[config.mk]
export PLATFORM = ihp-sg13g2
export DESIGN_NAME = core_feeder
export DESIGN_NICKNAME = d
export VERILOG_FILES = /design/src/rtl/core_feeder_pkg.sv /design/src/rtl/core_feeder_fifo.sv /design/src/rtl/core_feeder.sv
export SDC_FILE = /design/constraint.sdc
export NUM_CORES = 1
export LEC_CHECK = 0
export BUFFER_PORTS_ARGS = -buffer_cell sg13g2_buf_2
export CAP_MARGIN = 20
export CORE_AREA = 18 18 121 124
export CTS_CLUSTER_SIZE = 8
export DETAILED_ROUTE_END_ITERATION = 10
export DIE_AREA = 0 0 139 142
export PLACE_DENSITY = 0.75
export REMOVE_ABC_BUFFERS = 1
export SLEW_MARGIN = 20
export SYNTH_ARGS = -nofsm -noshare
export SYNTH_HDL_FRONTEND = slang
export SYNTH_HIERARCHICAL = 1
export SYNTH_SLANG_ARGS = --single-unit
export TNS_END_PERCENT = 50
[constraint.sdc]
create_clock -name clk -period 1.45 [get_ports clk]
set_input_delay 0.145 -clock clk [delete_from_list [all_inputs] [get_ports clk]]
set_output_delay 0.145 -clock clk [all_outputs]
set_load 0.02 [all_outputs]
[src/rtl/core_feeder_pkg.sv]
// Shared types and helpers for the core_feeder slice: FSM state encoding,
// default operand width / burst length, and the FIFO level-width helper.
package core_feeder_pkg;

  localparam int DW_DEF    = 5;
  localparam int BURST_DEF = 3;

  typedef enum logic [1:0] {
    IDLE = 2'd0,
    SEND = 2'd1,
    WAIT = 2'd2,
    GAP  = 2'd3
  } state_t;

  // Width of a counter that must hold 0..depth inclusive.
  function automatic int level_w(input int depth);
    return $clog2(depth + 1);
  endfunction

endpackage

[src/rtl/core_feeder_fifo.sv]
// feeder_fifo: single-clock show-ahead FIFO with a registered occupancy count.
// Pointers wrap naturally because DEPTH is a power of two.
module feeder_fifo
  import core_feeder_pkg::*;
#(
  parameter int DW    = DW_DEF,
  parameter int DEPTH = 8
) (
  input  logic                        clk,
  input  logic                        rst_n,
  input  logic                        push,
  input  logic                        pop,
  input  logic [DW-1:0]               wdata,
  output logic [DW-1:0]               rdata,
  output logic [level_w(DEPTH)-1:0]   level,
  output logic                        full,
  output logic                        empty
);

  localparam int AW = $clog2(DEPTH);
  localparam int LW = level_w(DEPTH);

  logic [DW-1:0] mem [DEPTH];
  logic [AW-1:0] wr_ptr;
  logic [AW-1:0] rd_ptr;
  logic          do_push;
  logic          do_pop;

  assign full    = (level == LW'(DEPTH));
  assign empty   = (level == '0);
  assign do_push = push && !full;
  assign do_pop  = pop && !empty;
  assign rdata   = mem[rd_ptr];

  always_ff @(posedge clk) begin
    if (!rst_n) begin
      wr_ptr <= '0;
      rd_ptr <= '0;
      level  <= '0;
    end else begin
      if (do_push) wr_ptr <= wr_ptr + AW'(1);
      if (do_pop)  rd_ptr <= rd_ptr + AW'(1);
      level <= level + LW'(do_push) - LW'(do_pop);
    end
  end

  // Storage carries no reset; occupancy alone decides what is valid.
  always_ff @(posedge clk) begin
    if (do_push) mem[wr_ptr] <= wdata;
  end

endmodule

[src/rtl/core_feeder.sv]
// core_feeder: buffers operands and issues them to the sum core as BURST-word bursts,
// then waits for core_done plus one idle cycle. Define CORE_FEEDER_TIMEOUT_EN for the err watchdog.
module core_feeder
  import core_feeder_pkg::*;
#(
  parameter int DW      = DW_DEF,
  parameter int DEPTH   = 8,
  parameter int BURST   = BURST_DEF,
  parameter int TIMEOUT = 16
) (
  input  logic                        clk,
  input  logic                        rst_n,
  input  logic                        s_valid,
  input  logic [DW-1:0]               s_data,
  output logic                        s_ready,
  output logic                        core_in_valid,
  output logic [DW-1:0]               core_in,
  input  logic                        core_done,
  output logic                        busy,
  output logic [level_w(DEPTH)-1:0]   fifo_level
`ifdef CORE_FEEDER_TIMEOUT_EN
  ,
  output logic                        err
`endif
);

  localparam int LW = level_w(DEPTH);
  localparam int CW = $clog2(BURST + 1);

  if (DEPTH < BURST || TIMEOUT < 1) begin : g_param_check
    $error("core_feeder: DEPTH must be >= BURST and TIMEOUT must be >= 1");
  end

  state_t        state;
  logic [CW-1:0] cnt;
  logic [DW-1:0] head;
  logic          push;
  logic          pop;
  logic          full;
  logic          empty;

  assign s_ready = !full;
  assign push    = s_valid && s_ready;
  assign busy    = (state != IDLE);

  // A burst only starts once all BURST words are buffered, so SEND never starves.
  assign pop = ((state == IDLE) && (fifo_level >= LW'(BURST))) ||
               ((state == SEND) && (cnt < CW'(BURST)) && !empty);

  feeder_fifo #(
    .DW    (DW),
    .DEPTH (DEPTH)
  ) u_fifo (
    .clk   (clk),
    .rst_n (rst_n),
    .push  (push),
    .pop   (pop),
    .wdata (s_data),
    .rdata (head),
    .level (fifo_level),
    .full  (full),
    .empty (empty)
  );

`ifdef CORE_FEEDER_TIMEOUT_EN
  localparam int TW = $clog2(TIMEOUT + 1);
  logic [TW-1:0] wdog;
`endif

  always_ff @(posedge clk) begin
    if (!rst_n) begin
      state         <= IDLE;
      cnt           <= '0;
      core_in_valid <= 1'b0;
      core_in       <= '0;
`ifdef CORE_FEEDER_TIMEOUT_EN
      wdog          <= '0;
      err           <= 1'b0;
`endif
    end else begin
      case (state)
        IDLE: begin
          if (pop) begin
            state         <= SEND;
            core_in       <= head;
            core_in_valid <= 1'b1;
            cnt           <= CW'(1);
          end
        end
        SEND: begin
          if (cnt < CW'(BURST)) begin
            core_in <= head;
            cnt     <= cnt + CW'(1);
          end else begin
            core_in_valid <= 1'b0;
            core_in       <= '0;
            cnt           <= '0;
            state         <= WAIT;
`ifdef CORE_FEEDER_TIMEOUT_EN
            wdog          <= '0;
`endif
          end
        end
        WAIT: begin
          if (core_done) begin
            state <= GAP;
`ifdef CORE_FEEDER_TIMEOUT_EN
          end else if (wdog == TW'(TIMEOUT - 1)) begin
            state <= GAP;
            err   <= 1'b1;
          end else begin
            wdog <= wdog + TW'(1);
`endif
          end
        end
        GAP:     state <= IDLE;
        default: state <= IDLE;
      endcase
    end
  end

endmodule

==> flow_metrics.env, run 1 <==
export IMPL_outcome="complete, but fails checks"
export IMPL_violations="max-fanout violations"
export IMPL_power_leakage_nw=278
export IMPL_relSlewSlack_pct=90.3
export IMPL_clock_sinks=63
export IMPL_finalPower_mw=4.48
export IMPL_cp_max_fo=7
export IMPL_finalHoldViolations=0
export IMPL_dr_pass1_iters=4
export IMPL_yosysSeqAreaShare_pct=55.0
export IMPL_worst_clock_skew_ns=0.00399
export IMPL_synthDistinctLibCells=34
export IMPL_clockBufferDepth=2
export IMPL_grt_pass1_wl_um=13000
export IMPL_coreArea_um2=10500
export IMPL_vias=2010
export IMPL_diodes=0
export IMPL_fillers=510
export IMPL_rsz0062_at_grt="false"
export IMPL_fin_crit_sh_pct=92.3
export IMPL_drc=0
export IMPL_setup_viol_count_final=0
export IMPL_syn2layout_area_growth_pct=18.8
export IMPL_ios=21
export IMPL_vias_per_cell=5.57
export IMPL_metal3_length_um=3490
export IMPL_drv_cap=0
export IMPL_wl_metal2_um=4490
export IMPL_layout_common_cells="tiehi, dfrbpq_1, mux2_1"
export IMPL_dpl_hpwl_um=6180
export IMPL_cts_tree="built"
export IMPL_grt_pass1_vias=2078
export IMPL_io_buffers=20
export IMPL_drive_gt1_share_pct=14.4
export IMPL_worstPathArrival_ns=1.53
export IMPL_yosys_register_bits=63
export IMPL_peakVddDrop_uv=4480
export IMPL_yosysWarnings=4
export IMPL_place_gp_congestion=0.453
export IMPL_drv_fanout=1
export IMPL_routed_wl_metal4_um=149
export IMPL_gr_usage_all_layers_pct=6.12
export IMPL_fmax_mhz=747
export IMPL_period_needed_ns=1.34
export IMPL_grt_overflow=0
export IMPL_power_density_nw_per_um2=672
export IMPL_instances_no_fill=361
export IMPL_die_w_um=139
export IMPL_postRouteAntennaNets=0
export IMPL_cp_required_ns=1.65
export IMPL_num_rows=27
export IMPL_tap_cells=0
export IMPL_end_kind="register"
export IMPL_postSynthAreaPerCell_um2=22.4
export IMPL_fin_nets=371
export IMPL_maxSlewViolCount=0
export IMPL_antenna_found_initial=0
export IMPL_holdBufCountCts=0
export IMPL_mostFrequentLayoutCell="tiehi"
export IMPL_cts_made_buffers=17
export IMPL_wl_per_cell_um=22.5
export IMPL_clock_latency_ns=0.33
export IMPL_grt_start_max_net_pins=17
export IMPL_initialDrtViolationCount=125
export IMPL_hp_class="in2reg"
export IMPL_path_class="reg2reg"
export IMPL_cts_max_level=4
export IMPL_dpl_cell_count=340
export IMPL_cp_start_kind="register"
export IMPL_fp_dieH_um=142
export IMPL_syn_area_um2=5610
export IMPL_wl_um=8130
export IMPL_syn_inst=251
export IMPL_dieArea_um2=19700
export IMPL_path_clk_slew_ns=0.03
export IMPL_clockRootBuffer="buf_4"
export IMPL_worstMarginPinSlew_ns=0.244
export IMPL_floorplan_initialDensity_pct=53.5
## layout make-up
type,instances,area (um^2),area share (%)
flip-flops and latches,63,3090,46.3
multi-input cells,160,2280,34.2
tie cells,63,457,6.86
clock buffers,17,392,5.88
repair buffers,44,372,5.58
inverters,13,70.8,1.06
clock inverters,1,5.44,0.0816
## registers in the layout, summed over array words and instances (netlist names), named ones only
register and cells:
state 2, core_in 5, u_fifo/wr_ptr 3, u_fifo/rd_ptr 3
u_fifo/level 4, core_in_valid 1, cnt 2, u_fifo/mem 40
## synthesized netlist by cell type
| cell | count | area share [%] |
|---|---|---|
| dfrbpq_1 | 63 | 55 |
| mux2_1 | 51 | 16 |
| inv_1 | 13 | 1.3 |
| and2_1 | 12 | 1.9 |
| nor2_1 | 12 | 1.6 |
| a21oi_1 | 10 | 1.6 |
| mux4_1 | 10 | 6.8 |
| nand2_1 | 10 | 1.3 |
| o21ai_1 | 10 | 1.6 |
| buf_2 | 6 | 0.97 |
| nand3_1 | 5 | 0.81 |
| nor2b_1 | 5 | 0.81 |
| nand4_1 | 4 | 0.78 |
| or2_1 | 4 | 0.65 |
| a221oi_1 | 3 | 0.78 |
| and3_1 | 3 | 0.68 |
| buf_4 | 3 | 0.78 |
| xor2_1 | 3 | 0.78 |
| a21oi_2 | 2 | 0.52 |
| buf_1 | 2 | 0.26 |
| buf_8 | 2 | 0.84 |
| nand2_2 | 2 | 0.39 |
| nor3_1 | 2 | 0.32 |
| nor3_2 | 2 | 0.58 |
| tiehi | 2 | 0.26 |
| xnor2_1 | 2 | 0.52 |
| a21o_1 | 1 | 0.23 |
| and2_2 | 1 | 0.19 |
| nand2b_1 | 1 | 0.16 |
| nand3b_1 | 1 | 0.23 |
| nor4_1 | 1 | 0.19 |
| or3_1 | 1 | 0.23 |
| or4_1 | 1 | 0.26 |
| or4_2 | 1 | 0.29 |
## cell families after synthesis
| logic type | Yosys count | synth area share, % |
|---|---|---|
| AO/OA/AOI/OAI | 26 | 4.75 |
| buffers and inverters | 26 | 4.10 |
| XOR/XNOR | 5 | 1.29 |
| multiplexers | 61 | 23.3 |
| AND/OR/NAND/NOR | 68 | 11.3 |
| flip-flops | 63 | 55.0 |
| other | 2 | 0.259 |
## repair_timing
action / CTS / global route
resized for setup: 0 / 4
setup endpoints to repair: 0 / 39
endpoints found under the hold margin: 0 / 0
setup buffers: 0 / 3
## worst max-delay path: stages, from the launching register on
cell,delay (ns)
dfrbpq_2,0.22
or4_2,0.28
inv_1,0.04
or3_1,0.08
a21oi_1,0.08
nand3b_1,0.16
or2_1,0.17
nor2b_1,0.09
nor3_1,0.09
## routing by layer
layer   vias to the layer above  share of wire (%)  track usage [%]
Metal4                        0                1.8           0.0971
Metal5                        -                  0                0
Metal2                      878                 55             16.2
Metal3                       30                 43             9.14
Metal1                     1102                  -                -
## final timing paths
kind	start	endpoint	slack (ns)	depth (start not counted)
worst max-delay path	u_fifo/level[2]	u_fifo/level[3]	0.11	8
worst min-delay path	s_data[2]	u_fifo/mem[3][2]	0.07	2
worst max register to register	u_fifo/level[2]	u_fifo/level[3]	0.11	8
worst min register to register	u_fifo/mem[7][2]	u_fifo/mem[7][2]	0.32	1
## through the flow
| stage | utilization, % | TNS, ns | cell area [um^2] | hold WS (ns) | worst slack (ns) |
|---|---|---|---|---|---|
| finish | 63.6 | 0 | 6670 | 0.0707 | 0.112 |
| global route | 63.6 | 0 | 6670 | 0.0467 | 0.00607 |
| CTS | 63.3 | 0 | 6630 | 0.0574 | 0.0276 |
| detailed placement | 59.5 | 0 | 6230 | 0.311 | 0.0502 |
| global placement | 59.5 | 0 | 6230 | 0.309 | 0.0719 |
| floorplan | - | -0.843 | 5900 | 0.235 | -0.0688 |
## power breakdown
group	switching, mW	internal (mW)	total, mW
combinational	0.149	0.252	0.401
clock	0.463	0.831	1.29
sequential	0.0931	2.69	2.79
total	0.706	3.78	4.48
Note: power is estimated with default switching activity, not from simulation.
==> run 2, diff against run 1 <==
--- a/config.mk
+++ b/config.mk
@@ -8,10 +8,12 @@
 export BUFFER_PORTS_ARGS = -buffer_cell sg13g2_buf_2
 export CAP_MARGIN = 20
 export CORE_AREA = 18 18 121 124
+export CTS_BUF_LIST = sg13g2_buf_4
 export CTS_CLUSTER_SIZE = 8
 export DETAILED_ROUTE_END_ITERATION = 10
 export DIE_AREA = 0 0 139 142
 export PLACE_DENSITY = 0.75
+export RECOVER_POWER = 50
 export REMOVE_ABC_BUFFERS = 1
 export SLEW_MARGIN = 20
 export SYNTH_ARGS = -nofsm -noshare
==> flow_metrics.env, run 2 (synthesis gave the netlist of run 1 again) <==
export IMPL_drv_cap=0
export IMPL_power_density_nw_per_um2=617
export IMPL_r2r_end="u_fifo/level[3]"
export IMPL_dr_pass1_iters=4
export IMPL_tns_ns=0
export IMPL_worstMarginPinSlew_ns=0.272
export IMPL_cp_required_ns=1.60
export IMPL_io_buffers=20
export IMPL_rsz0062_at_grt="false"
export IMPL_wl_um=8120
export IMPL_critPathLaunch="u_fifo/level[2]"
export IMPL_period_needed_ns=1.34
export IMPL_cts_made_buffers=17
export IMPL_setup_viol_count_final=0
export IMPL_worst_clock_skew_ns=0.00600
export IMPL_holdBufCountCts=0
export IMPL_r2r_cells=8
export IMPL_vias=2032
export IMPL_postRouteAntennaNets=0
export IMPL_final_core_util_pct=61.6
export IMPL_diodes=0
export IMPL_place_gp_congestion=0.453
export IMPL_clockBufferDepth=2
export IMPL_ff_latch_area_um2=3090
export IMPL_layout_setup_ws_ns=0.108
export IMPL_tap_cells=0
export IMPL_metal3_length_um=3480
export IMPL_die_w_um=139
export IMPL_largest_register="u_fifo/mem"
export IMPL_rrSetupSlack_ns=0.11
export IMPL_path_clk_slew_ns=0.04
export IMPL_grt_overflow=0
export IMPL_cp_max_fo=7
export IMPL_drv_fanout=1
export IMPL_initialDrtViolationCount=113
export IMPL_relSlewSlack_pct=89.1
export IMPL_mostFrequentLayoutCell="tiehi"
export IMPL_layout_common_cells="tiehi, dfrbpq_1, mux2_1"
export IMPL_cts_max_level=4
export IMPL_dieArea_um2=19700
export IMPL_power_leakage_nw=283
export IMPL_wl_metal2_um=4440
export IMPL_clock_latency_ns=0.28
export IMPL_floorplan_initialDensity_pct=53.5
export IMPL_drc=0
export IMPL_dpl_cell_count=340
export IMPL_fin_crit_sh_pct=92.5
export IMPL_num_rows=27
export IMPL_ios=21
export IMPL_clock_sinks=63
export IMPL_instances_no_fill=359
export IMPL_endpoint="u_fifo/level[3]"
export IMPL_r2r_start="u_fifo/level[2]"
export IMPL_fmax_mhz=745
export IMPL_clockRootBuffer="buf_4"
export IMPL_finalHoldViolations=0
export IMPL_routed_wl_metal4_um=202
export IMPL_peakVddDrop_uv=3290
export IMPL_cp_start_kind="register"
export IMPL_worstPathArrival_ns=1.49
export IMPL_dpl_hpwl_um=6180
export IMPL_outcome="complete, but fails checks"
export IMPL_finalPower_mw=3.99
export IMPL_grt_pass1_vias=2066
export IMPL_fin_nets=369
export IMPL_path_class="reg2reg"
export IMPL_grt_start_max_net_pins=17
export IMPL_hold_depth=2
export IMPL_cts_tree="built"
export IMPL_end_kind="register"
export IMPL_syn2layout_area_growth_pct=15.1
export IMPL_grt_pass1_wl_um=12900
export IMPL_dp_slack_ns=0.0502
export IMPL_multi_input_area_um2=2270
export IMPL_gr_usage_all_layers_pct=6.05
export IMPL_largestRegisters="u_fifo/mem: 40 flops, core_in: 5 flops, u_fifo/level: 4 flops"
export IMPL_maxSlewViolCount=0
export IMPL_coreArea_um2=10500
export IMPL_hp_class="in2reg"
export IMPL_vias_per_cell=5.66
export IMPL_wl_per_cell_um=22.6
export IMPL_violations="max-fanout violations"
export IMPL_drive_gt1_share_pct=9.75
export IMPL_largest_reg_flops=40
export IMPL_fillers=526
export IMPL_fp_dieH_um=142
export IMPL_antenna_found_initial=0
==> run 2: changes by cell type in the layout (fill, tap and decap cells not counted), sizes merged <==
| cell | change |
|---|---|
| buf | -2 |
==> run 2: how the worst min path moves through the flow <==
stage	startpoint	end	slack, ns
floorplan	rst_n	u_fifo/level[3]	0.23
global placement	u_fifo/mem[6][3]	u_fifo/mem[6][3]	0.31
detailed placement	u_fifo/mem[1][3]	u_fifo/mem[1][3]	0.31
CTS	s_data[2]	u_fifo/mem[7][2]	0.11
global route	s_data[4]	u_fifo/mem[3][4]	0.1
finish	s_data[2]	u_fifo/mem[3][2]	0.12
==> run 2: final cells by class <==
type / instances / area share (%)
flip-flops and latches: 63 / 47.8
tie cells: 63 / 7.08
multi-input cells: 160 / 35.1
inverters: 13 / 1.10
clock buffers: 17 / 3.82
clock inverters: 1 / 0.0842
repair buffers: 42 / 5.03
==> run 2: layer usage <==
metal / part of all wire, % / GRT usage (%)
Metal5: 0 / 0
Metal4: 2.5 / 0
Metal3: 43 / 9.00
Metal2: 55 / 16.2
==> run 2: what timing repair did <==
| item | 4_1_cts | 5_1_grt |
|---|---|---|
| setup buffers | 0 | 1 |
| setup endpoints to repair | 0 | 41 |
| gates resized for setup | 0 | 3 |
==> run 2: worst max-delay path, cell delays in order, from the launching register on <==
cell      delay, ns
dfrbpq_2       0.22
or4_2          0.28
inv_1          0.04
or3_1          0.08
a21oi_1        0.09
nand3b_1       0.17
or2_1          0.18
nor2b_1        0.09
nor3_1         0.09
==> run 2: power by group <==
part	internal (mW)	switching, mW	total, mW
logic	0.247	0.146	0.393
registers	2.69	0.0939	2.78
clock network	0.427	0.383	0.810
==> run 2: stage by stage <==
stage          hold WS [ns]  cell area (um^2)
2_1_floorplan         0.235              5900
4_1_cts               0.111              6490
6_report              0.118              6460
3_3_place_gp          0.309              6230
3_5_place_dp          0.311              6230
5_1_grt              0.0955              6460
==> run 3, diff against run 2 <==
--- a/config.mk
+++ b/config.mk
@@ -12,7 +12,7 @@
 export CTS_CLUSTER_SIZE = 8
 export DETAILED_ROUTE_END_ITERATION = 10
 export DIE_AREA = 0 0 139 142
-export PLACE_DENSITY = 0.75
+export PLACE_DENSITY = 0.84
 export RECOVER_POWER = 50
 export REMOVE_ABC_BUFFERS = 1
 export SLEW_MARGIN = 20
==> flow_metrics.env, run 3 (synthesis gave the netlist of run 1 again) <==
export IMPL_fin_area_um2=6480
export IMPL_p_switching_uw=630
export IMPL_vias_per_cell=5.59
export IMPL_period_needed_ns=1.31
export IMPL_violations="max-fanout violations"
export IMPL_finalPower_mw=3.99
export IMPL_hp_class="in2reg"
export IMPL_floorplan_initialDensity_pct=53.5
export IMPL_diodes=0
export IMPL_clockRootBuffer="buf_4"
export IMPL_drive_gt1_share_pct=10.8
export IMPL_fin_nets=370
export IMPL_power_density_nw_per_um2=617
export IMPL_hold_depth=2
export IMPL_pwr_share_comb_pct=9.9
export IMPL_die_w_um=139
export IMPL_cp_max_fo=7
export IMPL_swShare_pct=15.8
export IMPL_grt_start_max_net_pins=17
export IMPL_syn2layout_area_growth_pct=15.4
export IMPL_relSlewSlack_pct=89.4
export IMPL_coreArea_um2=10500
export IMPL_postRouteAntennaNets=0
export IMPL_dieArea_um2=19700
export IMPL_dpl_hpwl_um=6440
export IMPL_post_cts_setup_buffers=0
export IMPL_grt_pass1_wl_um=13600
export IMPL_dr_pass1_iters=4
export IMPL_gr_usage_all_layers_pct=6.42
export IMPL_cts_made_buffers=17
export IMPL_worst_clock_skew_ns=0.00583
export IMPL_placed_cell_area_um2=6250
export IMPL_grt_pass1_vias=2150
export IMPL_clockBufferDepth=2
export IMPL_grt_use_metal2_pct=17.7
export IMPL_ios=21
export IMPL_largest_register="u_fifo/mem"
export IMPL_max_stage_delay_ns=0.29
export IMPL_maxSlewViolCount=0
export IMPL_grtUsagemetal3_pct=9.20
export IMPL_wl_um=8310
export IMPL_tap_cells=0
export IMPL_path_clk_slew_ns=0.04
export IMPL_r2r_cells=8
export IMPL_place_gp_congestion=0.445
export IMPL_fin_crit_sh_pct=90.7
export IMPL_drv_cap=0
export IMPL_power_frac_clock_pct=20.3
export IMPL_largestRegisters="u_fifo/mem: 40 flops, core_in: 5 flops, u_fifo/level: 4 flops"
export IMPL_setup_viol_count_final=0
export IMPL_cts_max_level=4
export IMPL_p_seq_share_pct=69.7
export IMPL_end_kind="register"
export IMPL_power_leakage_nw=283
export IMPL_wl_per_cell_um=23.1
export IMPL_outcome="complete, but fails checks"
export IMPL_busiest_layer="Metal2"
export IMPL_mostFrequentLayoutCell="tiehi"
export IMPL_grt_metal4_usage_pct=0
export IMPL_clock_latency_ns=0.28
export IMPL_num_rows=27
export IMPL_largest_reg_flops=40
export IMPL_worstPathArrival_ns=1.47
export IMPL_io_buffers=20
export IMPL_drc=0
export IMPL_rsz0062_at_grt="false"
export IMPL_fillers=519
export IMPL_cp_start_kind="register"
export IMPL_clock_sinks=63
export IMPL_whs_ns=0.119
export IMPL_path_class="reg2reg"
export IMPL_peakVddDrop_uv=3060
export IMPL_finalHoldViolations=0
export IMPL_fmax_mhz=761
export IMPL_antenna_found_initial=0
export IMPL_path_cells="or4_2, inv_1, or3_1, a21oi_1, nand3b_1, or2_1, nor2b_1, nor3_1"
export IMPL_grt_overflow=0
export IMPL_cts_tree="built"
export IMPL_p_int_mw=3.36
export IMPL_cp_required_ns=1.60
export IMPL_cp_slowest_cell="or4_2"
export IMPL_fp_dieH_um=142
export IMPL_vias=2012
export IMPL_worstMarginPinSlew_ns=0.267
export IMPL_initialDrtViolationCount=113
export IMPL_layout_common_cells="tiehi, dfrbpq_1, mux2_1"
export IMPL_drv_fanout=1
-- run 3: critical path: cells and delay by family, from the launching register on --
kind,cells,cell delay (ns)
flops,1,0.21
simple gates,6,0.87
compound gates,1,0.08
buf+inv,1,0.04
-- run 3: path summary, 6_finish.rpt --
path | startpoint | slack [ns] | to
worst max-delay path | u_fifo/level[2] | 0.14 | u_fifo/level[3]
worst min-delay path | s_data[1] | 0.12 | u_fifo/mem[2][1]
worst max register to register | u_fifo/level[2] | 0.14 | u_fifo/level[3]
worst min register to register | u_fifo/mem[5][4] | 0.32 | u_fifo/mem[5][4]
-- run 3: metal layers --
layer	share of wire, %	up-vias	routed length (um)
Metal1	-	1104	-
Metal4	0.89	0	74
Metal2	58	885	4860
Metal5	0	-	0
Metal3	41	23	3370
-- run 3: final cells by class --
type / count / area, um^2 / area share [%]
tie cells: 63 / 457 / 7.06
repair buffers: 43 / 343 / 5.29
flip-flops and latches: 63 / 3090 / 47.8
inverters: 13 / 70.8 / 1.09
multi-input cells: 160 / 2260 / 34.9
clock buffers: 17 / 247 / 3.81
clock inverters: 1 / 5.44 / 0.0840
-- run 3: stage by stage --
| step | instances | worst slack (ns) | TNS, ns | util, % |
|---|---|---|---|---|
| floorplan | 299 | -0.0688 | -0.843 | - |
| detailed placement | 342 | 0.0383 | 0 | 59.6 |
| global placement | 342 | 0.0666 | 0 | 59.6 |
| global route | 360 | 0.0349 | 0 | 61.8 |
| CTS | 360 | 0.0272 | 0 | 62.0 |
| finish | 360 | 0.135 | 0 | 61.8 |
-- run 3: power groups by stage --
| stage | clock network, mW | logic (mW) | registers [mW] |
|---|---|---|---|
| 3_3_place_gp | 0 | 0.383 | 2.80 |
| 5_1_grt | 0.908 | 0.439 | 2.80 |
| 2_1_floorplan | 0 | 0.308 | 2.78 |
| 3_5_place_dp | 0 | 0.396 | 2.81 |
| 4_1_cts | 0.833 | 0.399 | 2.79 |
| 6_report | 0.811 | 0.397 | 2.79 |
-- run 3: what timing repair did --
item / in CTS / in global routing
gates resized for setup: 0 / 7
setup endpoints to repair: 0 / 10
hold buffers: 0 / 0
